**src/rtl/nes_joy_pkg.sv**
```systemverilog
// Shared button encoding for the NES joypad path (USB decoder and serializer).
// The helper gives a single definition of the "no opposite d-pad" rule.
package nes_joy_pkg;

    localparam int BTN_W      = 8;
    localparam int BTN_A      = 0;
    localparam int BTN_B      = 1;
    localparam int BTN_SELECT = 2;
    localparam int BTN_START  = 3;
    localparam int BTN_UP     = 4;
    localparam int BTN_DOWN   = 5;
    localparam int BTN_LEFT   = 6;
    localparam int BTN_RIGHT  = 7;

    typedef logic [BTN_W-1:0] btn_vec_t;

    // A real d-pad cannot report both directions of an axis; some games crash if it does.
    function automatic btn_vec_t filter_opposite(input btn_vec_t v);
        btn_vec_t r;
        r = v;
        if (v[BTN_UP] && v[BTN_DOWN]) begin
            r[BTN_UP]   = 1'b0;
            r[BTN_DOWN] = 1'b0;
        end
        if (v[BTN_LEFT] && v[BTN_RIGHT]) begin
            r[BTN_LEFT]  = 1'b0;
            r[BTN_RIGHT] = 1'b0;
        end
        return r;
    endfunction

endpackage

```
**src/rtl/nes_joypad_serializer_port.sv**
```systemverilog
// One 4021-style controller port: button synchroniser, skew-free snapshot,
// d-pad filter, strobe/shift register and read falling-edge detection.
module nes_joypad_port
    import nes_joy_pkg::*;
#(
    parameter int C_SYNC_STAGES     = 2,
    parameter int C_FILTER_OPPOSITE = 1,
    parameter bit C_FILL_BIT        = 1'b1
) (
    input  logic             i_clk,
    input  logic             i_reset,
    input  logic [BTN_W-1:0] i_btn,
    input  logic             i_strobe,
    input  logic             i_rd,
    output logic             o_data
);

    btn_vec_t sync_q [C_SYNC_STAGES];
    btn_vec_t sync_d [C_SYNC_STAGES];
    btn_vec_t snap_q, snap_d;
    btn_vec_t filt;
    btn_vec_t sh_q, sh_d;
    logic     rd_q, rd_d;
    logic     data_q, data_d;
    logic     rd_fall;

    always_comb begin
        sync_d[0] = i_btn;
        for (int i = 1; i < C_SYNC_STAGES; i++) begin
            sync_d[i] = sync_q[i-1];
        end
    end

    // The last stage is only trusted when the stage behind it agrees, so a
    // vector whose bits cross the clock boundary on different edges is never captured.
    always_comb begin
        snap_d = snap_q;
        if (sync_q[C_SYNC_STAGES-1] == sync_q[C_SYNC_STAGES-2]) begin
            snap_d = sync_q[C_SYNC_STAGES-1];
        end
    end

    always_comb begin
        filt = snap_q;
        if (C_FILTER_OPPOSITE != 0) begin
            filt = filter_opposite(snap_q);
        end
    end

    assign rd_fall = rd_q & ~i_rd;
    assign rd_d    = i_rd;

    always_comb begin
        sh_d = sh_q;
        if (i_strobe) begin
            sh_d = filt;
        end else if (rd_fall) begin
            sh_d = {C_FILL_BIT, sh_q[BTN_W-1:1]};
        end
    end

    assign data_d = i_strobe ? filt[BTN_A] : sh_d[0];

    always_ff @(posedge i_clk) begin
        if (i_reset) begin
            for (int i = 0; i < C_SYNC_STAGES; i++) begin
                sync_q[i] <= '0;
            end
            snap_q <= '0;
            sh_q   <= '0;
            rd_q   <= 1'b0;
            data_q <= 1'b0;
        end else begin
            for (int i = 0; i < C_SYNC_STAGES; i++) begin
                sync_q[i] <= sync_d[i];
            end
            snap_q <= snap_d;
            sh_q   <= sh_d;
            rd_q   <= rd_d;
            data_q <= data_d;
        end
    end

    assign o_data = data_q;

endmodule

```
**src/rtl/nes_joypad_serializer.sv**
```systemverilog
// Two independent NES controller ports ($4016/$4017) sharing the CPU strobe.
module nes_joypad_serializer
    import nes_joy_pkg::*;
#(
    parameter int C_SYNC_STAGES     = 2,
    parameter int C_FILTER_OPPOSITE = 1,
    parameter bit C_FILL_BIT        = 1'b1
) (
    input  logic             i_clk,
    input  logic             i_reset,
    input  logic [BTN_W-1:0] i_btn0,
    input  logic [BTN_W-1:0] i_btn1,
    input  logic             i_strobe,
    input  logic             i_rd0,
    input  logic             i_rd1,
    output logic             o_data0,
    output logic             o_data1
);

    btn_vec_t btn  [2];
    logic     rd   [2];
    logic     data [2];

    assign btn[0] = i_btn0;
    assign btn[1] = i_btn1;
    assign rd[0]  = i_rd0;
    assign rd[1]  = i_rd1;

    generate
        for (genvar gi = 0; gi < 2; gi++) begin : g_port
            nes_joypad_port #(
                .C_SYNC_STAGES     (C_SYNC_STAGES),
                .C_FILTER_OPPOSITE (C_FILTER_OPPOSITE),
                .C_FILL_BIT        (C_FILL_BIT)
            ) u_port (
                .i_clk    (i_clk),
                .i_reset  (i_reset),
                .i_btn    (btn[gi]),
                .i_strobe (i_strobe),
                .i_rd     (rd[gi]),
                .o_data   (data[gi])
            );
        end
    endgenerate

    assign o_data0 = data[0];
    assign o_data1 = data[1];

endmodule

```
**config.mk**
```make
export PLATFORM = ihp-sg13g2
export DESIGN_NAME = nes_joypad_serializer
export DESIGN_NICKNAME = d
export VERILOG_FILES = /design/src/rtl/nes_joy_pkg.sv /design/src/rtl/nes_joypad_serializer_port.sv /design/src/rtl/nes_joypad_serializer.sv
export SDC_FILE = /design/constraint.sdc
export NUM_CORES = 1
export LEC_CHECK = 0
export BUFFER_PORTS_ARGS = -buffer_cell sg13g2_buf_2
export CORE_ASPECT_RATIO = 1.75
export CORE_MARGIN = 22
export CORE_UTILIZATION = 54
export CTS_BUF_LIST = sg13g2_buf_4 sg13g2_buf_8
export DETAILED_ROUTE_END_ITERATION = 10
export PLACE_DENSITY = 0.9
export SLEW_MARGIN = 20
export SYNTH_ARGS = -nofsm -noshare
export SYNTH_HDL_FRONTEND = slang
export SYNTH_SLANG_ARGS = --single-unit
export TNS_END_PERCENT = 100
```
**constraint.sdc**
```tcl
create_clock -name i_clk -period 0.94 [get_ports i_clk]
set_input_delay 0.047 -clock i_clk [delete_from_list [all_inputs] [get_ports i_clk]]
set_output_delay 0.047 -clock i_clk [all_outputs]
set_load 0.005 [all_outputs]
```
Word level (Yosys, flattened, before mapping)
Memory sizes are Yosys's and may differ from the RTL's.
Index checks and enable logic that the tools add are counted.
W data, S select, Z words.

cells by class
  equality and inequality tests = 2
  multiplexer cells = 17
  bitwise gates (word level) = 8
  reductions and logical operators = 6

operator list
  cell                 count
  $mux W8              8
  $eq A8 B8 Y1         2
  $mux W2              4
  $mux W1              5
  $logic_and A1 B1 Y1  4
  $or A1 B1 Y1         4
  $reduce_bool A2 Y1   2
  $and A1 B1 Y1        2
  $not A1 Y1           2

word-level totals
  register bits after elaboration = 36
  bits in writable memories = 32
  input port bits = 21
  memories kept = 2

memory list
  memory                   depth  width  read ports  clocked after memory_dff  write ports  line                              text
  g_port[0].u_port.sync_q  2      8      2           0                         2            nes_joypad_serializer_port.sv:18  btn_vec_t sync_q [C_SYNC_STAGES];
  g_port[1].u_port.sync_q  2      8      2           0                         2            nes_joypad_serializer_port.sv:18

Logic depth before layout (Yosys ltp)
Gate-level depths: netlist of the first run.

  depth in word-level cells = 5
  depth in mapped cells = 5

Hierarchy
From an unflattened synthesis of the first run, not the netlist that was laid out.

unflattened totals
  cell total of the unflattened synthesis = 256
  area total of the unflattened synthesis = 5225.5 µm²

by module, submodules not included
  module           times used  cells each  area each (µm²)  seq. area each (µm²)
  nes_joypad_port  2           128         2612.7           1616.6

Worst setup path after synthesis of the first run
No wires, ideal clock.

  path type = register -> register
  start point = mem g_port[0].u_port.sync_q[0][12] (netlist bit)
  end point = reg g_port[0].u_port.snap_q[0], read port of g_port[0].u_port.sync_q
  setup time = 0.118 ns
  arrival = 0.786 ns
  setup slack = 0.036 ns
  cell stages (with the launch flop) = 5
  path through = dfrbpq_1 xor2_1 nor4_1 nand2_2 mux2_1

RTL lines
  what                line                              text
  start: declaration  nes_joypad_serializer_port.sv:18
  end: declaration    nes_joypad_serializer_port.sv:20  btn_vec_t snap_q, snap_d;

==> impl_metrics.yaml, run 1 <==
status:
  outcome: "finished with violations"
  violations: "max-fanout violations"
sta:
  finalSetupViolations: 0
  worst_slack_ns: 0.00376
  max_freq_mhz: 1070
  period_share_pct: 99.6
  period_needed_ns: 0.936
  finalHoldViolations: 0
  hold_slack_ns: 0.00715
  maxSlewViolCount: 0
  worst_pin_slew_ns: 0.187
  clock_skew_ns: 0.00304
  rsz0062_at_grt: "true"
  slew-limit-headroom_pct: 92.5
  drv_fanout: 1
cts:
  cts_root_buf: "buf_4"
  tritoncts: "done"
  cts_buffer_depth: 2
  clk_latency_ns: 0.33
  cts_buffers: 17
  cts_num_sinks: 66
  clk_transition_reported_paths_ns: 0.03
  htree_levels: 4
route:
  vias: 1866
  drt-vias-per-instance: 4.61
  dr.pass1.iters: 4
  ant_nets: 0
  wl_per_cell_um: 18.1
  drtIter0Drc: 72
  drc: 0
  finalWirelength_um: 7330
place:
  preCtsSetupSlack_ns: -0.0107
  port_buffers: 22
  dp_hpwl_um: 4990
  gp_congestion: 0.492
die:
  core_area_um2: 9500
  fp-row-count: 34
  ios: 23
  n_tap_cell: 0
  die_h_um: 174
  start_util_pct: 54.9
  die_x_um: 118
  die_area_um2: 20600
synth:
  synthesis.area_um2: 5220
  syn_avg_cell_area_um2: 20.5
  ys_types: 15
  seq_area_frac_synth_pct: 61.9
  yosys_warnings: 1
  netlist_instances: 255
  ys_ff_latch: 66
worst_setup_path:
  worst-setup-path-type: "reg2reg"
  cp_max_fo: 8
  required_ns: 1.15
  setup.worst_path.end_class: "register"
  startpoint_type: "register"
  arrival_ns: 1.14
final_layout:
  utilization_pct: 72.3
  drive_above_1_share_pct: 13.8
  nets: 414
  antennaDiodeCount: 0
  layout_commonest_cell: "tiehi"
  area_growth_syn_to_layout_pct: 31.7
  final_cell_mix: "tiehi (66), dfrbpq_1 (64), nor2b_1 (62)"
pwr:
  peakVddDrop_mv: 6.04
  power.leakage_nw: 212
  power_density_nw_per_um2: 930
global_routing:
  grt_max_degree: 17
  antenna_found_initial: 0
  grt_pass1_wl_um: 12000
  grt_use_total_pct: 5.36
  grt_pass1_vias: 1968
  grt.overflow.total: 0
min_path:
  hold_path.class: "in2reg"
job:
  max-cap-violations: 0
layer usage:
layer	routed length [um]	GRT usage, %	vias up
Metal1	-	-	1107
Metal4	38	0	0
Metal5	0	0	-
Metal3	2160	5.94	14
Metal2	5130	16.9	745
cells in the mapped netlist:
| cell | n | area, um^2 |
|---|---|---|
| nor4_1 | 4 | 43.5 |
| a21oi_1 | 10 | 90.7 |
| nor2b_1 | 62 | 562 |
| inv_1 | 7 | 38.1 |
| and2_1 | 2 | 18.1 |
| dfrbpq_1 | 66 | 3230 |
| nand2_2 | 2 | 21.8 |
| nor3_1 | 4 | 36.3 |
| nand2_1 | 12 | 87.1 |
| xor2_1 | 16 | 232 |
| tiehi | 1 | 7.26 |
| mux2_1 | 30 | 544 |
| buf_1 | 13 | 94.3 |
| o21ai_1 | 12 | 109 |
| nor2_1 | 14 | 102 |
final cells by class:
cell class	count	area [um^2]
tie cells	66	479
multi-input cells	168	1890
clock inverters	14	76.2
clock buffers	17	392
flip-flops and latches	66	3240
fillers	408	2630
inverters	7	38.1
repair buffers	67	760
state kept, by name (all words and copies together), names as in the netlist:
register              flops
g_port.u_port.snap_q     16
g_port.u_port.sync_q     32
g_port.u_port.rd_q        2
g_port.u_port.sh_q       16
worst max-delay path: stages, from the launching register on:
cell and delay, ns:
dfrbpq_1 0.19, xor2_1 0.12, nor4_2 0.17, nand2_2 0.09
buf_8 0.10, mux2_1 0.14
what timing repair did:
item	4_1_cts	5_1_grt
pin swaps	0	5
resized for setup	3	4
setup buffers	0	0
hold buffers	19	0
endpoints found under the hold margin	19	0
setup endpoints to repair	12	16
metrics by stage:
stage	power, mW	cells	cell area [um^2]	TNS (ns)
after floorplan	4.16	320	5690	0
after global placement	4.24	355	6040	0
after detailed placement	4.25	355	6040	-0.0318
after CTS	6.41	405	6850	0
after global routing	6.57	405	6870	-0.387
final	6.39	405	6870	0
cell families (layout without fill, tap and decap cells):
family | Yosys count | in the layout | synth area share, %
compound gates | 22 | 22 | 3.82
xor+xnor | 16 | 16 | 4.45
mux | 30 | 30 | 10.4
other cells | 1 | 66 | 0.139
buf+inv | 20 | 105 | 2.54
flops | 66 | 66 | 61.9
simple gates | 100 | 100 | 16.7
path summary, 6_finish.rpt:
path	end	slack, ns	startpoint	cells past startpoint
setup reg to reg	g_port[0].u_port.snap_q[1]	0.004	g_port[0].u_port.sync_q[0][1]	5
hold / removal	g_port[1].u_port.sync_q[0][15]	0.007	i_reset	3
hold reg to reg	g_port[0].u_port.sync_q[0][11]	0.28	g_port[0].u_port.sync_q[0][3]	1
setup / recovery	g_port[0].u_port.snap_q[1]	0.004	g_port[0].u_port.sync_q[0][1]	5
power breakdown:
part           total [mW]  switching [mW]  internal (mW)
Combinational       0.358           0.154          0.204
Clock                2.11           0.782           1.32
Sequential           3.93          0.0311           3.90
Total                6.39           0.968           5.42
Note: power is estimated with default switching activity, not from simulation.
==> inputs of run 2 (changes only) <==
PLACE_DENSITY = 0.76   (was 0.9)
clock period = 0.8 ns   (was 0.94 ns; I/O delays follow)
==> run 2 against run 1 <==
Compared with the run above:
- the run ends with max-fanout violations, negative setup slack unresolved
- global-route usage decreased by 0.11 points
- largest cell class unchanged
- clock-buffer cell count unchanged
- combinational power increased by 30%
- design area increased by 4.2%
- first-iteration DRC count increased by 19%
- via count decreased by 2.3%
- worst setup slack got worse by 0.098 ns
- die area unchanged
- sequential power increased by 17%
- fmax increased by 4.8%
- cell count increased by 4.0%
==> impl_metrics.yaml, run 2 (synthesis results as in run 1) <==
global_routing:
  grt_pass1_wl_um: 11500
  grt_max_degree: 17
  grt.overflow.total: 0
  grt_pass1_vias: 1918
  grt_use_total_pct: 5.25
  antenna_found_initial: 0
route:
  dr.pass1.iters: 4
  vias: 1824
  drt-vias-per-instance: 4.33
  drc: 0
  wl_per_cell_um: 16.3
  finalWirelength_um: 6860
  drtIter0Drc: 86
  ant_nets: 0
pwr:
  clkPwrFrac_pct: 32.8
  swShare_pct: 15.0
  peakVddDrop_mv: 52.0
  p_int_mw: 6.42
  p_switching_mw: 1.13
  finalPower_mw: 7.55
  power_density_nw_per_um2: 1050
  power.leakage_nw: 199
  comb_power_share_pct: 6.2
  seqPwrFrac_pct: 61.0
worst_setup_path:
  rrSetupSlack_ns: -0.09
  crit_start: "g_port[1].u_port.sync_q[0][13]"
  reg2regPathDepth: 5
  timing.rr.start: "g_port[1].u_port.sync_q[0][13]"
  arrival_ns: 1.11
  startpoint_type: "register"
  setup.worst_path.end_class: "register"
  required_ns: 1.01
  cp_max_fo: 3
  cp-endpoint: "g_port[1].u_port.snap_q[0]"
  r2r_end: "g_port[1].u_port.snap_q[0]"
  worst-setup-path-type: "reg2reg"
min_path:
  hold_path.class: "in2reg"
final_layout:
  n_fill_cell: 403
  antennaDiodeCount: 0
  final_cell_mix: "dfrbpq_1 (66), tiehi (66), nor2b_1 (60)"
  drive_above_1_share_pct: 15.2
  area_growth_syn_to_layout_pct: 37.2
  largest_reg_flops: 32
  finalInstanceArea_um2: 7160
  nets: 430
  utilization_pct: 75.4
  regMostFlops: "g_port.u_port.sync_q"
  reg_top3: "g_port.u_port.sync_q x32, g_port.u_port.sh_q x16, g_port.u_port.snap_q x16"
die:
  fp-row-count: 34
  die_x_um: 118
  die_area_um2: 20600
  die_h_um: 174
  n_tap_cell: 0
  ios: 23
  start_util_pct: 54.9
  core_area_um2: 9500
cts:
  cts_root_buf: "buf_4"
  cts_buffers: 17
  cts_buffer_depth: 2
  clk_latency_ns: 0.33
  tritoncts: "done"
  clk_transition_reported_paths_ns: 0.03
  postCtsSetupBuffers: 0
  htree_levels: 4
  cts_num_sinks: 66
sta:
  worst_slack_ns: -0.0937
  drv_fanout: 1
  slew-limit-headroom_pct: 92.3
  period_share_pct: 112
  period_needed_ns: 0.894
  worst_pin_slew_ns: 0.192
  finalHoldViolations: 0
  rsz0062_at_grt: "true"
  finalSetupViolations: 16
  clock_skew_ns: 0.00268
  max_freq_mhz: 1120
  maxSlewViolCount: 0
place:
  preCtsSetupSlack_ns: -0.0886
  gp_congestion: 0.490
  dp_hpwl_um: 4790
  port_buffers: 22
  place_area_um2: 6250
status:
  violations: "max-fanout violations, negative setup slack"
  outcome: "finished with violations"
job:
  max-cap-violations: 0
[run 2: power groups by stage]
stage | logic, mW | clock network, mW | registers, mW
floorplan | 0.254 | 0 | 4.64
global placement | 0.374 | 0 | 4.65
detailed placement | 0.381 | 0 | 4.65
CTS | 0.459 | 2.54 | 4.61
global route | 0.508 | 2.67 | 4.61
finish | 0.466 | 2.48 | 4.61
[run 2: layout make-up]
type / count / area (um^2) / area share [%]
clock inverter: 14 / 76.2 / 1.06
timing repair buffer: 83 / 1030 / 14.4
inverter: 7 / 38.1 / 0.532
tie: 66 / 479 / 6.69
clock buffer: 17 / 392 / 5.47
multi-input combinational: 168 / 1910 / 26.7
sequential: 66 / 3230 / 45.1
[run 2: worst min path at each step]
| stage | end | slack [ns] | cells after the start | from |
|---|---|---|---|---|
| finish | g_port[1].u_port.sh_q[6] | 0.005 | 3 | i_reset |
| CTS | g_port[0].u_port.sync_q[0][8] | 0.05 | 4 | i_reset |
| global route | g_port[1].u_port.sh_q[7] | 0.003 | 3 | i_reset |
| global placement | g_port[0].u_port.sync_q[0][6] | 0.19 | 2 | i_btn0[6] |
| floorplan | g_port[0].u_port.rd_q | 0.13 | 1 | i_rd0 |
| detailed placement | g_port[0].u_port.sync_q[0][3] | 0.19 | 2 | i_btn0[3] |
[run 2: repair_timing]
item	CTS	global route
setup endpoints to repair	25	28
gates resized for setup	2	3
hold buffers	26	1
endpoints found under the hold margin	22	1
pin swaps	3	5
[run 2: routing by layer]
metal   share of wire [%]  wire (um)  global-route usage, %
Metal4               0.55         38                 0.0689
Metal5                  0          0                      0
Metal2                 65       4430                   14.9
Metal3                 35       2390                   7.02
[run 2: metrics by stage]
step                hold slack, ns  TNS, ns  std cells
floorplan                    0.130   -0.996        320
global placement             0.192    -1.22        364
detailed placement           0.193    -1.37        364
CTS                         0.0465    -1.58        421
global route               0.00271    -2.40        421
finish                     0.00506    -1.38        421
[run 2: critical path, cell delays in order, from the launching register on]
cell      delay, ns
dfrbpq_1       0.18
xor2_1         0.11
nor4_2         0.17
nand2_2        0.08
buf_2          0.10
mux2_1         0.13
==> inputs of run 3 (changes only) <==
GPL_ROUTABILITY_DRIVEN = 0   (was not set)
SETUP_SLACK_MARGIN = 0.2   (was not set)
==> run 3 against run 2 <==
Compared with the run above:
- the run still ends with max-fanout violations, negative setup slack unresolved
- critical path type unchanged
- clock skew up 0.0012 ns
- non-clock buffer count up 2
- sequential power about the same
- worst hold slack better by 0.0051 ns
==> impl_metrics.yaml, run 3 (synthesis results as in run 1) <==
sta:
  period_needed_ns: 0.894
  max_freq_mhz: 1120
  drv_fanout: 1
  maxSlewViolCount: 0
  worst_slack_ns: -0.0943
  clock_skew_ns: 0.00391
  period_share_pct: 112
  rsz0062_at_grt: "true"
  slew-limit-headroom_pct: 92.5
  fin_tns_setup_ns: -1.42
  finalHoldViolations: 0
  finalSetupViolations: 19
  worst_pin_slew_ns: 0.188
worst_setup_path:
  cp_max_fo: 3
  setup.worst_path.end_class: "register"
  startpoint_type: "register"
  arrival_ns: 1.11
  rrSetupSlack_ns: -0.09
  required_ns: 1.01
  worst-setup-path-type: "reg2reg"
job:
  max-cap-violations: 0
place:
  dp_hpwl_um: 4890
  port_buffers: 22
  dp_cells: 367
die:
  die_h_um: 174
  start_util_pct: 54.9
  ios: 23
  core_area_um2: 9500
  fp-row-count: 34
  die_area_um2: 20600
  n_tap_cell: 0
  die_x_um: 118
route:
  vias: 1878
  route.metal3.wl_um: 2310
  dr.pass1.iters: 4
  wl_metal2_um: 4550
  finalWirelength_um: 6920
  drtIter0Drc: 76
  ant_nets: 0
  wl_per_cell_um: 16.4
  drt-vias-per-instance: 4.44
  wl_metal4_um: 63
  drc: 0
  dr.max_layer_used: "Metal4"
cts:
  tritoncts: "done"
  cts_num_sinks: 66
  cts_buffers: 17
  htree_levels: 4
  cts_root_buf: "buf_4"
  cts_buffer_depth: 2
  clk_transition_reported_paths_ns: 0.03
  clk_latency_ns: 0.33
global_routing:
  antenna_found_initial: 0
  grt_max_degree: 17
  grt.overflow.total: 0
  grt_use_total_pct: 5.19
  grt_pass1_wl_um: 11600
  grt_pass1_vias: 2008
final_layout:
  area_growth_syn_to_layout_pct: 36.5
  utilization_pct: 75.0
  layout_commonest_cell: "tiehi"
  regMostFlops: "g_port.u_port.sync_q"
  reg_top3: "g_port.u_port.sync_q x32, g_port.u_port.sh_q x16, g_port.u_port.snap_q x16"
  final_cell_mix: "tiehi (66), dfrbpq_1 (65), nor2b_1 (60)"
  nets: 432
  fin_cells: 423
  antennaDiodeCount: 0
  largest_reg_flops: 32
  drive_above_1_share_pct: 16.8
pwr:
  peakVddDrop_mv: 20.1
  finalPower_mw: 7.54
  power_density_nw_per_um2: 1060
  power.leakage_nw: 199
min_path:
  hold_path.class: "in2reg"
status:
  outcome: "finished with violations"
  violations: "max-fanout violations, negative setup slack"
-- run 3: cell types whose count changed in the layout (fill, tap and decap cells not counted), sizes merged --
| cell | before | now |
|---|---|---|
| dlygate4sd3 | 26 | 22 |
| buf | 74 | 80 |
-- run 3: worst paths after layout --
path | start | to | cells after the start
hold / removal | i_reset | g_port[1].u_port.sync_q[0][15] | 3
hold reg to reg | g_port[0].u_port.sync_q[0][0] | g_port[0].u_port.sync_q[0][8] | 1
setup / recovery | g_port[1].u_port.sync_q[0][14] | g_port[1].u_port.snap_q[5] | 5
setup reg to reg | g_port[1].u_port.sync_q[0][14] | g_port[1].u_port.snap_q[5] | 5
-- run 3: per-stage QoR --
step	hold WS (ns)	worst slack [ns]	cell area, um^2
finish	0.0102	-0.0943	7130
global route	0.0120	-0.156	7130
CTS	0.00128	-0.108	7070
detailed placement	0.194	-0.0919	6210
global placement	0.193	-0.0826	6210
floorplan	0.130	-0.0623	5760
-- run 3: area by class of cell --
type | count | area [um^2]
multi-input cells | 168 | 1960
inverters | 7 | 38.1
clock buffers | 17 | 392
repair buffers | 85 | 949
tie cells | 66 | 479
flip-flops and latches | 66 | 3240
fillers | 404 | 2380
clock inverters | 14 | 76.2
-- run 3: routing by layer --
| metal | global-route usage [%] | up-vias |
|---|---|---|
| Metal3 | 6.65 | 15 |
| Metal4 | 0 | 0 |
| Metal2 | 15.2 | 721 |
| Metal1 | - | 1142 |
| Metal5 | 0 | - |
-- run 3: worst max-delay path, cell delays in order, from the launching register on --
cell and delay (ns):
dfrbpq_1 0.19, xor2_1 0.11, nor4_2 0.17, nand2_2 0.08
buf_2 0.10, mux2_1 0.13
-- run 3: what timing repair did --
action	in CTS	in global routing
endpoints found under the setup margin	34	34
hold buffers	22	0
pin swaps	10	3
endpoints found under the hold margin	23	0
setup buffers	2	1
gates resized for setup	4	9
-- run 3: report_power, final --
part	total (mW)	internal [mW]	switching [mW]
Sequential	4.61	4.58	0.0356
Combinational	0.449	0.265	0.183
Clock	2.48	1.56	0.919
Total	7.54	6.40	1.14
